$ cat config.mk
export PLATFORM = ihp-sg13g2
export DESIGN_NAME = z_seq_detector
export DESIGN_NICKNAME = d
export VERILOG_FILES = /design/src/rtl/z_det_pkg.sv /design/src/rtl/z_seq_detector_sat_counter.sv /design/src/rtl/z_seq_detector.sv
export SDC_FILE = /design/constraint.sdc
export NUM_CORES = 1
export LEC_CHECK = 0
export ABC_AREA = 1
export BUFFER_PORTS_ARGS = -buffer_cell sg13g2_buf_2
export CORE_AREA = 18 18 81 84
export DETAILED_ROUTE_END_ITERATION = 10
export DIE_AREA = 0 0 99 102
export SLEW_MARGIN = 10
export SYNTH_ARGS = -nofsm -noshare
export SYNTH_HDL_FRONTEND = slang
export SYNTH_HIERARCHICAL = 1
export SYNTH_SLANG_ARGS = --single-unit
$ cat constraint.sdc
create_clock -name clk -period 1.1 [get_ports clk]
set_input_delay 0.11 -clock clk [delete_from_list [all_inputs] [get_ports clk]]
set_output_delay 0.11 -clock clk [all_outputs]
set_load 0.05 [all_outputs]
$ cat src/rtl/z_det_pkg.sv
// Shared definitions for the z_seq_detector slice: state encodings,
// the state type and the recognised pattern.
package z_det_pkg;

  typedef logic [2:0] state_t;

  localparam state_t IDLE  = 3'b000;
  localparam state_t G1    = 3'b001;
  localparam state_t G10   = 3'b010;
  localparam state_t G101  = 3'b011;
  localparam state_t G1011 = 3'b100;

  // Documentation only: the FSM transitions below are hand-coded for 1-0-1-1.
  localparam logic [3:0] PATTERN = 4'b1011;

endpackage

$ cat src/rtl/z_seq_detector_sat_counter.sv
// Saturating up-counter with synchronous clear, used for the match count.
module sat_counter #(
  parameter int CNT_W = 8
) (
  input  logic             clk,
  input  logic             rst_n,
  input  logic             clr,
  input  logic             inc,
  output logic [CNT_W-1:0] count
);

  localparam logic [CNT_W-1:0] CNT_MAX = {CNT_W{1'b1}};

  logic [CNT_W-1:0] count_reg;

  always_ff @(posedge clk or negedge rst_n) begin
    if (!rst_n) begin
      count_reg <= '0;
    end else if (clr) begin
      count_reg <= '0;
    end else if (inc && (count_reg != CNT_MAX)) begin
      count_reg <= count_reg + 1'b1;
    end
  end

  assign count = count_reg;

endmodule

$ cat src/rtl/z_seq_detector.sv
// Serial 1-0-1-1 detector on the decoder's z stream with match pulse and
// saturating match count. Z_DET_OVERLAP_EN selects overlapping detection.
module z_seq_detector
  import z_det_pkg::*;
#(
  parameter int CNT_W = 8
) (
  input  logic             clk,
  input  logic             rst_n,
  input  logic             z_valid,
  input  logic             z,
  input  logic             clear,
  output logic             match,
  output logic [CNT_W-1:0] match_count,
  output logic [2:0]       state_code
);

  state_t state_reg;
  state_t state_next;
  logic   match_reg;
  logic   accept;

  always_comb begin
    state_next = state_reg;
    accept     = 1'b0;
    if (clear) begin
      state_next = IDLE;
    end else begin
      case (state_reg)
        IDLE:  if (z_valid) state_next = z ? G1 : IDLE;
        G1:    if (z_valid) state_next = z ? G1 : G10;
        G10:   if (z_valid) state_next = z ? G101 : IDLE;
        G101: begin
          if (z_valid) begin
            state_next = z ? G1011 : G10;
            accept     = z;
          end
        end
`ifdef Z_DET_OVERLAP_EN
        G1011: if (z_valid) state_next = z ? G1 : G10;
`else
        G1011: if (z_valid) state_next = z ? G1 : IDLE;
`endif
        // Illegal encodings recover unconditionally, without a match.
        default: state_next = IDLE;
      endcase
    end
  end

  always_ff @(posedge clk or negedge rst_n) begin
    if (!rst_n) begin
      state_reg <= IDLE;
      match_reg <= 1'b0;
    end else begin
      state_reg <= state_next;
      match_reg <= accept;
    end
  end

  sat_counter #(
    .CNT_W (CNT_W)
  ) u_sat_counter (
    .clk   (clk),
    .rst_n (rst_n),
    .clr   (clear),
    .inc   (accept),
    .count (match_count)
  );

  assign match      = match_reg;
  assign state_code = state_reg;

endmodule

Word level (Yosys, flattened, before mapping)
Index checks and enable logic that the tools add are counted.

$add $sub $neg: 1. Reduce and logical (&&, ||, !) cells: 5. Equal/unequal tests: 9. Mux-type cells: 15.

Operators with widths (count): 3-bit two-way mux (6); 8-bit two-way mux (2); 3-bit case mux with 4 select lines (1); 3-bit inequality test, second input constant (3); 8-bit by 1-bit adder with 8-bit output, second input constant (1); 8-bit inequality test, second input constant (1); 3-bit by 2-bit == test with 1-bit output, second input constant (2); 1-bit two-way mux (4); 2-bit two-way mux (2); 4-bit AND reduction (1); 3-bit by 1-bit == test with 1-bit output, second input constant (1); 3-bit == test, second input constant (1); 3-bit zero test (1); 3-bit by 1-bit inequality test with 1-bit output, second input constant (1); 2-bit nonzero test (1); 2-bit OR reduction (1); 1-bit logical AND (1).

Input port bits: 5. Word-level logic and storage cells: 33. Register bits: 12. Output and inout port bits: 12.

Depth between registers and ports, before layout
Gate-level depths: netlist of the first run.

Word-level depth: 6. Depth in mapped cells: 7. Gate-level depth less buffers: 7.

Cells and area by module
Netlist of the first run, hierarchy kept.

Modules (own cells, without submodules): sat_counter (seq. area each 391.9 um^2, area an instance 812.9 um^2, cells an instance 59, instances 1); z_seq_detector (seq. area each 196.0 um^2, area an instance 395.5 um^2, cells an instance 27, instances 1).

Worst setup path before layout of the first run
OpenSTA, ideal clock, no wires.

Path kind: register -> register. Start: register u_sat_counter.count_reg[0] (netlist: u_sat_counter/count[0]). End: register u_sat_counter.count_reg[2] (netlist: u_sat_counter/count[2]). Path buffers: 0. Data required time: 980 ps. Path slack: -158 ps. Arrival time: 1138 ps. Library setup time: 120 ps. Period minus slack after synthesis: 1258 ps. Stages on the path, launching flop included: 8. Path through: dfrbpq_1 nand3_1 nor3_2 nand4_1 nand2_2 nand2_2 nand2_1 nand2_1.

Cells in the longest elaborated chain, start to end: 3. Elaborated cells between the ends (all ways): 6. Those cells by class: 1 x add/sub; 1 x eq/ne; 2 x mux; 2 x reduce/logical.

RTL lines: start, declared (RTL line z_seq_detector_sat_counter.sv:14) `logic [CNT_W-1:0] count_reg;`; start signal, assigned (RTL line z_seq_detector_sat_counter.sv:22) `count_reg <= count_reg + 1'b1;`; 8-bit by 1-bit adder with 8-bit output or 8-bit inequality test (tied branches) (RTL line z_seq_detector_sat_counter.sv:22, z_seq_detector_sat_counter.sv:21); 8-bit two-way mux or 1-bit logical AND (tied branches) (RTL line z_seq_detector_sat_counter.sv:21) `end else if (inc && (count_reg != CNT_MAX)) begin`; 8-bit two-way mux or 2-bit nonzero test (tied branches).

Several ways; a longest one is shown, not always the timed one. The select of a mux whose other input is x is not followed. A chain may end at the register's enable or synchronous reset.

Worst setup path in the final report of the first run
Start: register u_sat_counter.count_reg[0] (netlist: u_sat_counter/count[0]). End: register u_sat_counter.count_reg[5] (netlist: u_sat_counter/count[5]).

The elaborated chain is that of the path after synthesis.

==> results of run 1 <==
## power by group through the flow
stage | clock network (mW) | registers [mW] | logic [mW]
finish | 0.154 | 0.598 | 0.0588
global route | 0.178 | 0.597 | 0.0645
CTS | 0.162 | 0.597 | 0.0591
detailed placement | 0 | 0.610 | 0.0588
global placement | 0 | 0.610 | 0.0575
floorplan | 0 | 0.620 | 0.0239
## metrics by stage
stage | setup TNS (ns) | instances | util, % | instance area (um^2)
finish | 0 | 115 | 36.43 | 1461
global route | -0.02166 | 115 | 36.43 | 1461
CTS | 0 | 113 | 35.97 | 1442
detailed placement | 0 | 109 | 35.11 | 1408
global placement | 0 | 109 | 35.11 | 1408
floorplan | -0.1591 | 86 | - | 1214
## path summary, 6_finish.rpt
path	cells after the start	slack, ns	to	startpoint
max in group asynchronous	2	0.66	u_sat_counter/count[1]	rst_n
max	7	0.07	u_sat_counter/count[5]	u_sat_counter/count[0]
min	2	0.12	u_sat_counter/count[7]	clear
min reg2reg	2	0.33	u_sat_counter/count[1]	u_sat_counter/count[1]
min in group asynchronous	1	0.18	u_sat_counter/count[0]	rst_n
max reg2reg	7	0.07	u_sat_counter/count[5]	u_sat_counter/count[0]
## placed cells by master, fill, tap and decap left out
master and instances:
xnor2_1 2, inv_1 13, o21ai_1 2, nor2b_1 1, nand3_1 11, nor3_2 2
nor3_1 3, a21oi_1 4, nand4_1 3, nor2_1 4, nand2_2 4, buf_2 19
buf_1 11, dfrbpq_1 9, nand2_1 20, nand2b_1 1, dfrbpq_2 3, nor2_2 2
a22oi_1 1
## logic make-up after synthesis
kind of cell | after synthesis | synth area share [%]
AND/OR/NAND/NOR | 51 | 36.94
buffers and inverters | 14 | 6.607
XOR/XNOR | 2 | 2.402
flip-flops | 12 | 48.65
AO/OA/AOI/OAI | 7 | 5.402
## layout make-up
| class | instances | area (um^2) |
|---|---|---|
| clock buffers | 4 | 34.47 |
| fillers | 274 | 2549 |
| inverters | 13 | 70.76 |
| multi-input cells | 60 | 544.3 |
| flip-flops and latches | 12 | 593.3 |
| repair buffers | 26 | 217.7 |
## timing repair
action	in CTS	in global routing
setup buffers	0	2
endpoints found under the setup margin	0	3
gates resized for setup	0	1
## per-layer routing
| layer | routed length, um | track usage, % | share of wire, % |
|---|---|---|---|
| Metal3 | 1102 | 5.909 | 48 |
| Metal5 | 0 | 0 | 0 |
| Metal4 | 36 | 0 | 1.6 |
| Metal2 | 1151 | 7.052 | 50 |
==> results.py, run 1 <==
metrics = {
    "global_route": {
        "grt_pass1_wl_um": 3600,
        "grt_start_max_net_pins": 8,
        "overflow": 0,
        "grt_usage_pct": 3.223,
        "grt_pass1_vias": 639,
        "antenna_found_initial": 0,
    },
    "sta": {
        "max_slew_margin_pct": 92.33,
        "tightest_slew_ns": 0.1922,
        "skew_ns": 0.004820,
        "report.final.slew_viol_count": 0,
        "finalHoldViolations": 0,
        "finalSetupViolCount": 0,
        "fin_crit_ns": 1.029,
        "finalCritPeriodShare_pct": 93.57,
        "max_freq_mhz": 971.5,
        "layout_setup_ws_ns": 0.07069,
        "whs_ns": 0.1203,
        "drv_fanout": 0,
    },
    "power_and_ir_drop": {
        "clkPwrFrac_pct": 19.0,
        "p_int_mw": 0.6763,
        "power_frac_comb_pct": 7.3,
        "power_mw": 0.8111,
        "ir_worst_vdd_mv": 3.267,
        "p_sw_mw": 0.1347,
        "power.density_nw_per_um2": 555.4,
        "seq_power_share_pct": 73.7,
        "p_leak_nw": 162.5,
        "p_sw_share_pct": 16.60,
    },
    "place": {
        "pre_cts_ws_ns": 0.1080,
        "dp_hpwl_um": 1780,
        "place_congestion": 0.4899,
        "port-buffer-count": 16,
    },
    "job": {
        "drv_cap": 0,
    },
    "floorplanning": {
        "coreArea_um2": 4010,
        "die_height_um": 102,
        "dieArea_um2": 10100,
        "ioPinCount": 17,
        "die_w_um": 99,
        "core.rowCount": 17,
        "initial_core_util_pct": 30.14,
        "taps": 0,
    },
    "synth": {
        "syn_inst": 86,
        "synth_common_cells": "nand2_1, inv_1, dfrbpq_1",
        "synth_top_cell_by_area": "dfrbpq_1",
        "synthTopCellsByArea": "dfrbpq_1, nand2_1, nand3_1",
        "ys_ff_latch": 12,
        "yosysMostFrequentCell": "nand2_1",
        "avgSynthCellArea_um2": 14.05,
        "synth_area_um2": 1208,
        "synth_top_area_share_pct": 48.65,
        "synth_cell_types": 17,
        "synthFlopType": "dfrbpq_1",
        "syn_nets": 91,
        "yosysSeqAreaShare_pct": 48.65,
        "synth_warnings": 4,
    },
    "cts": {
        "clockBufferDepth": 2,
        "clock_sinks": 12,
        "cts_root_buf": "buf_2",
        "hold_buffers": 0,
        "htree_levels": 1,
        "clk_latency_ns": 0.17,
        "path_clk_slew_ns": 0.07,
        "cts_buffers": 3,
        "cts_tree": "built",
    },
    "final_layout": {
        "drive_above_1_share_pct": 26.09,
        "area.growth.synth_to_final_pct": 20.87,
        "layout.nets": 121,
        "antenna_cells": 0,
        "largest_register_ff_count": 8,
    },
    "worst_setup_path": {
        "worst_setup_path_end_kind": "flop",
        "crit_family": "simple AND/OR/NAND/NOR gates",
        "slowest_delay_ns": 0.23,
        "path_cells": "nand3_1, nor3_2, nand4_1, nand2_2, buf_1, nand3_1, nand2_1",
        "arrival_ns": 1.09,
        "path_buf_inv": 1,
        "cp_common_cell": "nand3_1",
        "cp-start-kind": "flop",
        "crit_required_ns": 1.16,
        "slowest_stage": "dfrbpq_2",
        "cp_max_fo": 7,
        "criticalPathCategory": "reg2reg",
    },
    "min_path": {
        "hold_path_class": "in2reg",
    },
    "route": {
        "num_vias": 649,
        "drt-total-wl_um": 2291,
        "avgViaCountPerCell": 5.643,
        "drt_pass1_iterations": 4,
        "wl_per_cell_um": 19.92,
        "ant_nets": 0,
        "drt-initial-drc-count": 32,
        "drc": 0,
    },
    "status": {
        "status": "complete, no violations",
    },
}
(Power assumes the default switching activity.)
==> run 2, diff against run 1 <==
CELL_PAD_IN_SITES_DETAIL_PLACEMENT = 0   (was not set)
CELL_PAD_IN_SITES_GLOBAL_PLACEMENT = 1   (was not set)
PLACE_DENSITY_LB_ADDON = 0.1   (was not set)
==> run 2 against run 1 <==
Net effect: maximum frequency decreased by 1.4%; hold slack improved by 0.057 ns; non-clock buffer count up 5; cell count increased by 4.3%; sequential cell count did not move; setup slack worse by 0.014 ns; utilization is 0.81 points higher; critical endpoint unchanged; largest cell class unchanged; highest routed layer unchanged.
==> results.py, run 2 (synthesis gave the netlist of run 1 again) <==
metrics = {
    "place": {
        "dp_hpwl_um": 1891,
        "port-buffer-count": 16,
        "place_congestion": 0.4584,
        "pre_cts_ws_ns": 0.07524,
    },
    "power_and_ir_drop": {
        "p_leak_nw": 158.3,
        "ir_worst_vdd_mv": 4.031,
        "power.density_nw_per_um2": 543.1,
        "power_mw": 0.8110,
    },
    "route": {
        "wl_per_cell_um": 20.03,
        "drt_pass1_iterations": 4,
        "drc": 0,
        "wl_metal3_um": 1030,
        "drt-total-wl_um": 2403,
        "avgViaCountPerCell": 5.400,
        "ant_nets": 0,
        "num_vias": 648,
        "dr_wl_metal4_um": 8,
        "drt-metal2-wl_um": 1364,
        "drt-initial-drc-count": 64,
    },
    "worst_setup_path": {
        "crit_end": "u_sat_counter/count[5]",
        "cp_max_fo": 7,
        "r2r_cells": 7,
        "r2r_end": "u_sat_counter/count[5]",
        "path_cells": "nand3_1, nor3_2, nand4_1, nand2_2, nand2_2, nand2_1, nand2_1",
        "crit_required_ns": 1.16,
        "criticalPathCategory": "reg2reg",
        "slowest_delay_ns": 0.22,
        "rr_startpoint": "u_sat_counter/count[2]",
        "slowest_stage": "dfrbpq_2",
        "r2r_slack_ns": 0.06,
        "arrival_ns": 1.10,
        "cp-start-kind": "flop",
        "crit_start": "u_sat_counter/count[2]",
        "worst_setup_path_end_kind": "flop",
    },
    "sta": {
        "skew_ns": 0.0005701,
        "finalSetupViolCount": 0,
        "layout_setup_ws_ns": 0.05627,
        "fin_crit_ns": 1.044,
        "max_slew_margin_pct": 92.92,
        "finalHoldViolations": 0,
        "report.final.slew_viol_count": 0,
        "setup_tns_ns": 0,
        "max_freq_mhz": 958.1,
        "drv_fanout": 0,
        "rsz0062_at_grt": "true",
        "finalCritPeriodShare_pct": 94.88,
        "tightest_slew_ns": 0.1774,
    },
    "status": {
        "status": "complete, no violations",
    },
    "cts": {
        "path_clk_slew_ns": 0.07,
        "cts_tree": "built",
        "clockBufferDepth": 2,
        "postCtsSetupBuffers": 0,
        "cts_buffers": 3,
        "hold_buffers": 0,
        "cts_root_buf": "buf_2",
        "clk_latency_ns": 0.17,
        "htree_levels": 1,
        "cts_resized": 0,
        "clock_sinks": 12,
    },
    "floorplanning": {
        "core.rowCount": 17,
        "initial_core_util_pct": 30.14,
        "ioPinCount": 17,
        "coreArea_um2": 4010,
        "die_w_um": 99,
        "die_height_um": 102,
        "dieArea_um2": 10100,
        "taps": 0,
    },
    "global_route": {
        "grt_pass1_vias": 661,
        "antenna_found_initial": 0,
        "grt_pass1_wl_um": 3909,
        "overflow": 0,
        "grt_start_max_net_pins": 9,
        "grt_usage_pct": 3.609,
    },
    "job": {
        "drv_cap": 0,
    },
    "final_layout": {
        "area.growth.synth_to_final_pct": 23.57,
        "drive_above_1_share_pct": 24.17,
        "antenna_cells": 0,
        "layout_commonest_cell": "nand2_1",
        "final_cell_mix": "nand2_1, buf_2, buf_1, inv_1, nand3_1",
        "layout.nets": 126,
        "largest_register_ff_count": 8,
    },
    "min_path": {
        "hold_path_class": "in2async",
    },
}
run 2: layer usage:
| metal | vias to the layer above | part of all wire [%] | global-route usage [%] |
|---|---|---|---|
| Metal4 | 0 | 0.33 | 0 |
| Metal1 | 354 | - | - |
| Metal3 | 4 | 43 | 5.463 |
| Metal5 | - | 0 | 0 |
| Metal2 | 290 | 57 | 9.356 |
run 2: cell type report:
type | count | area [um^2]
Fill cell | 281 | 2517
Sequential cell | 12 | 593.3
Multi-Input combinational cell | 60 | 540.7
Clock buffer | 4 | 34.47
Timing Repair Buffer | 31 | 254.0
Inverter | 13 | 70.76
run 2: worst max-delay path: cells and delay by family, from the launching register on:
kind,cells,cell delay [ns]
DFF,1,0.22
and+or+nand+nor,7,0.71
run 2: per-stage QoR:
| stage | hold WS [ns] | instances | util, % | area, um^2 |
|---|---|---|---|---|
| after floorplan | 0.1627 | 86 | - | 1214 |
| after global placement | 0.3235 | 112 | 35.66 | 1430 |
| after detailed placement | 0.3196 | 112 | 35.66 | 1430 |
| after CTS | 0.1754 | 116 | 36.52 | 1464 |
| after global routing | 0.1618 | 120 | 37.24 | 1493 |
| final | 0.1770 | 120 | 37.24 | 1493 |
run 2: power by group:
part	switching (mW)	total (mW)	internal, mW
Combinational	0.0425	0.0627	0.0202
Sequential	0.00336	0.596	0.593
Clock	0.0873	0.152	0.0647
run 2: how the worst min path moves through the flow:
stage / from / to / slack [ns] / cells after the start
floorplan: clear / u_sat_counter/count[7] / 0.16 / 1
global placement: u_sat_counter/count[6] / u_sat_counter/count[6] / 0.32 / 2
detailed placement: u_sat_counter/count[6] / u_sat_counter/count[6] / 0.32 / 2
CTS: rst_n / match / 0.18 / 1
global route: rst_n / state_code[2] / 0.16 / 1
finish: rst_n / u_sat_counter/count[0] / 0.18 / 1
==> run 3, diff against run 2 <==
ABC_AREA = not set   (was 1)
clock period = 1 ns   (was 1.1 ns; I/O delays follow)
==> run 3 against run 2 <==
Net effect: the flow now finishes with violations (setup timing); critical path depth unchanged; sequential cell count stayed put; synthesized cell count shrank 21%; global-route usage down 0.15 points; critical endpoint is now u_sat_counter/count[4]; routed wire length is 3.7% lower; via count fell by 9.4%; count of clock-buffer cells in the layout is the same; utilization down 0.81 points; combinational power shrank 0.8%; cell count shrank 9.2%; largest power group unchanged; die area unchanged.
==> results.py, run 3 <==
metrics = {
    "worst_setup_path": {
        "path_cells": "nand4_1, nor2_2, nand4_1, buf_4, a21oi_2, nand2_2, mux2_1",
        "path_buf_inv": 1,
        "r2r_end": "u_sat_counter/count[4]",
        "cp-start-kind": "flop",
        "slowest_stage": "dfrbpq_2",
        "criticalPathCategory": "reg2reg",
        "crit_family": "simple AND/OR/NAND/NOR gates",
        "rr_startpoint": "state_code[1]",
        "r2r_cells": 7,
        "slowest_delay_ns": 0.20,
        "crit_required_ns": 1.07,
        "r2r_slack_ns": -0.08,
        "cp_max_fo": 4,
        "arrival_ns": 1.14,
        "worst_setup_path_end_kind": "flop",
        "cp_common_cell": "nand4_1",
    },
    "cts": {
        "clk_latency_ns": 0.17,
        "cts_tree": "built",
        "hold_buffers": 0,
        "htree_levels": 1,
        "path_clk_slew_ns": 0.08,
        "clock_sinks": 12,
        "cts_buffers": 3,
        "cts_root_buf": "buf_2",
        "clockBufferDepth": 2,
    },
    "place": {
        "dp_hpwl_um": 1780,
        "placed_cells": 98,
        "port-buffer-count": 16,
        "place_congestion": 0.4730,
    },
    "synth": {
        "avgSynthCellArea_um2": 16.30,
        "syn_inst": 68,
        "synth_cell_types": 21,
        "synth_warnings": 4,
        "synthTopCellsByArea": "dfrbpq_1, nor2_1, a21oi_1",
        "synth_top_area_share_pct": 53.03,
        "yosysSeqAreaShare_pct": 53.03,
        "yosysMostFrequentCell": "dfrbpq_1",
        "synth_top_cell_by_area": "dfrbpq_1",
        "synth_common_cells": "dfrbpq_1, nor2_1, a21oi_1, nor2b_1",
        "syn_nets": 73,
        "synth_area_um2": 1109,
        "ys_ff_latch": 12,
        "synthFlopType": "dfrbpq_1",
    },
    "global_route": {
        "grt_pass1_vias": 630,
        "grt_start_max_net_pins": 9,
        "grt_usage_pct": 3.463,
        "overflow": 0,
        "antenna_found_initial": 0,
        "grt_pass1_wl_um": 3780,
    },
    "floorplanning": {
        "initial_core_util_pct": 27.65,
        "core.rowCount": 17,
        "ioPinCount": 17,
        "die_w_um": 99,
        "taps": 0,
        "coreArea_um2": 4010,
        "dieArea_um2": 10100,
        "die_height_um": 102,
    },
    "power_and_ir_drop": {
        "power.density_nw_per_um2": 611.1,
        "ir_worst_vdd_mv": 5.185,
        "p_leak_nw": 162.6,
    },
    "status": {
        "status": "finished, violations left",
        "violations": "setup timing",
    },
    "sta": {
        "finalSetupViolCount": 7,
        "max_slew_margin_pct": 93.52,
        "layout_setup_ws_ns": -0.07847,
        "rsz0062_at_grt": "true",
        "finalHoldViolations": 0,
        "skew_ns": 0.002376,
        "drv_fanout": 0,
        "max_freq_mhz": 927.2,
        "setup_tns_ns": -0.2939,
        "fin_crit_ns": 1.078,
        "report.final.slew_viol_count": 0,
        "tightest_slew_ns": 0.1624,
        "finalCritPeriodShare_pct": 107.8,
    },
    "route": {
        "drt-initial-drc-count": 21,
        "drc": 0,
        "num_vias": 587,
        "avgViaCountPerCell": 5.385,
        "drt_pass1_iterations": 4,
        "drt-total-wl_um": 2314,
        "wl_per_cell_um": 21.23,
        "ant_nets": 0,
    },
    "final_layout": {
        "layout.nets": 115,
        "final_cell_mix": "buf_2, buf_1, nor2_1, dfrbpq_1",
        "drive_above_1_share_pct": 26.61,
        "area.growth.synth_to_final_pct": 31.75,
        "largest_register_ff_count": 8,
        "antenna_cells": 0,
        "fin_cells": 109,
        "fillers": 276,
    },
    "job": {
        "drv_cap": 0,
    },
    "min_path": {
        "hold_path_class": "in2async",
    },
}
-- run 3: cell count changes after synthesis, moves of 2 or more --
cell / before / now
mux2_1: 0 / 2
a21oi_1: 4 / 6
inv_1: 13 / 4
nor2b_1: 1 / 6
and2_1: 0 / 3
a21oi_2: 0 / 2
nor3_2: 2 / 0
nand3_1: 11 / 3
nand2_1: 20 / 4
nor2_1: 5 / 10
nand2_2: 4 / 1
-- run 3: worst max path at each step --
| stage | start | end | slack, ns | cells past startpoint |
|---|---|---|---|---|
| floorplan | state_code[1] | u_sat_counter/count[5] | -0.20 | 6 |
| global placement | state_code[1] | u_sat_counter/count[4] | -0.06 | 7 |
| detailed placement | state_code[1] | u_sat_counter/count[5] | -0.11 | 7 |
| CTS | state_code[0] | u_sat_counter/count[4] | -0.09 | 7 |
| global route | state_code[1] | u_sat_counter/count[5] | -0.18 | 7 |
| finish | state_code[1] | u_sat_counter/count[4] | -0.08 | 7 |
-- run 3: repair_timing --
item | CTS | global route
setup endpoints to repair | 6 | 8
setup buffers | 7 | 1
resized for setup | 0 | 1
pin swaps | 3 | 2
-- run 3: cell families (layout without fill, tap and decap cells) --
logic type / after synthesis / after routing / synth area share [%]
simple gates: 37 / 37 / 29.46
compound gates: 12 / 12 / 10.96
flops: 12 / 12 / 53.03
buf+inv: 4 / 45 / 1.964
mux: 2 / 2 / 3.273
xor+xnor: 1 / 1 / 1.309
-- run 3: layer usage --
metal | track usage (%) | wire length (um)
Metal4 | 0 | 34
Metal2 | 8.416 | 1248
Metal5 | 0 | 0
Metal3 | 5.686 | 1031
-- run 3: where the power goes --
part / internal [mW] / total, mW / switching, mW
clock network: 0.0715 / 0.180 / 0.108
logic: 0.0237 / 0.0622 / 0.0385
registers: 0.649 / 0.651 / 0.00180
-- run 3: per-stage QoR --
stage | worst slack, ns | area, um^2 | util, % | power, mW | hold WS (ns)
2_1_floorplan | -0.1972 | 1118 | - | 0.6950 | 0.1498
3_3_place_gp | -0.05699 | 1374 | 34.25 | 0.7284 | 0.3212
3_5_place_dp | -0.1066 | 1374 | 34.25 | 0.7277 | 0.3221
4_1_cts | -0.09013 | 1459 | 36.38 | 0.8999 | 0.1302
5_1_grt | -0.1827 | 1461 | 36.43 | 0.9262 | 0.1146
6_report | -0.07847 | 1461 | 36.43 | 0.8926 | 0.1351
-- run 3: layout make-up --
cell class              instances  area, um^2  share of cell area [%]
clock buffers                   4       34.47                   2.360
inverters                       4       21.77                   1.491
repair buffers                 37       306.6                   20.99
flip-flops and latches         12       593.3                   40.62
multi-input cells              52       504.4                   34.53
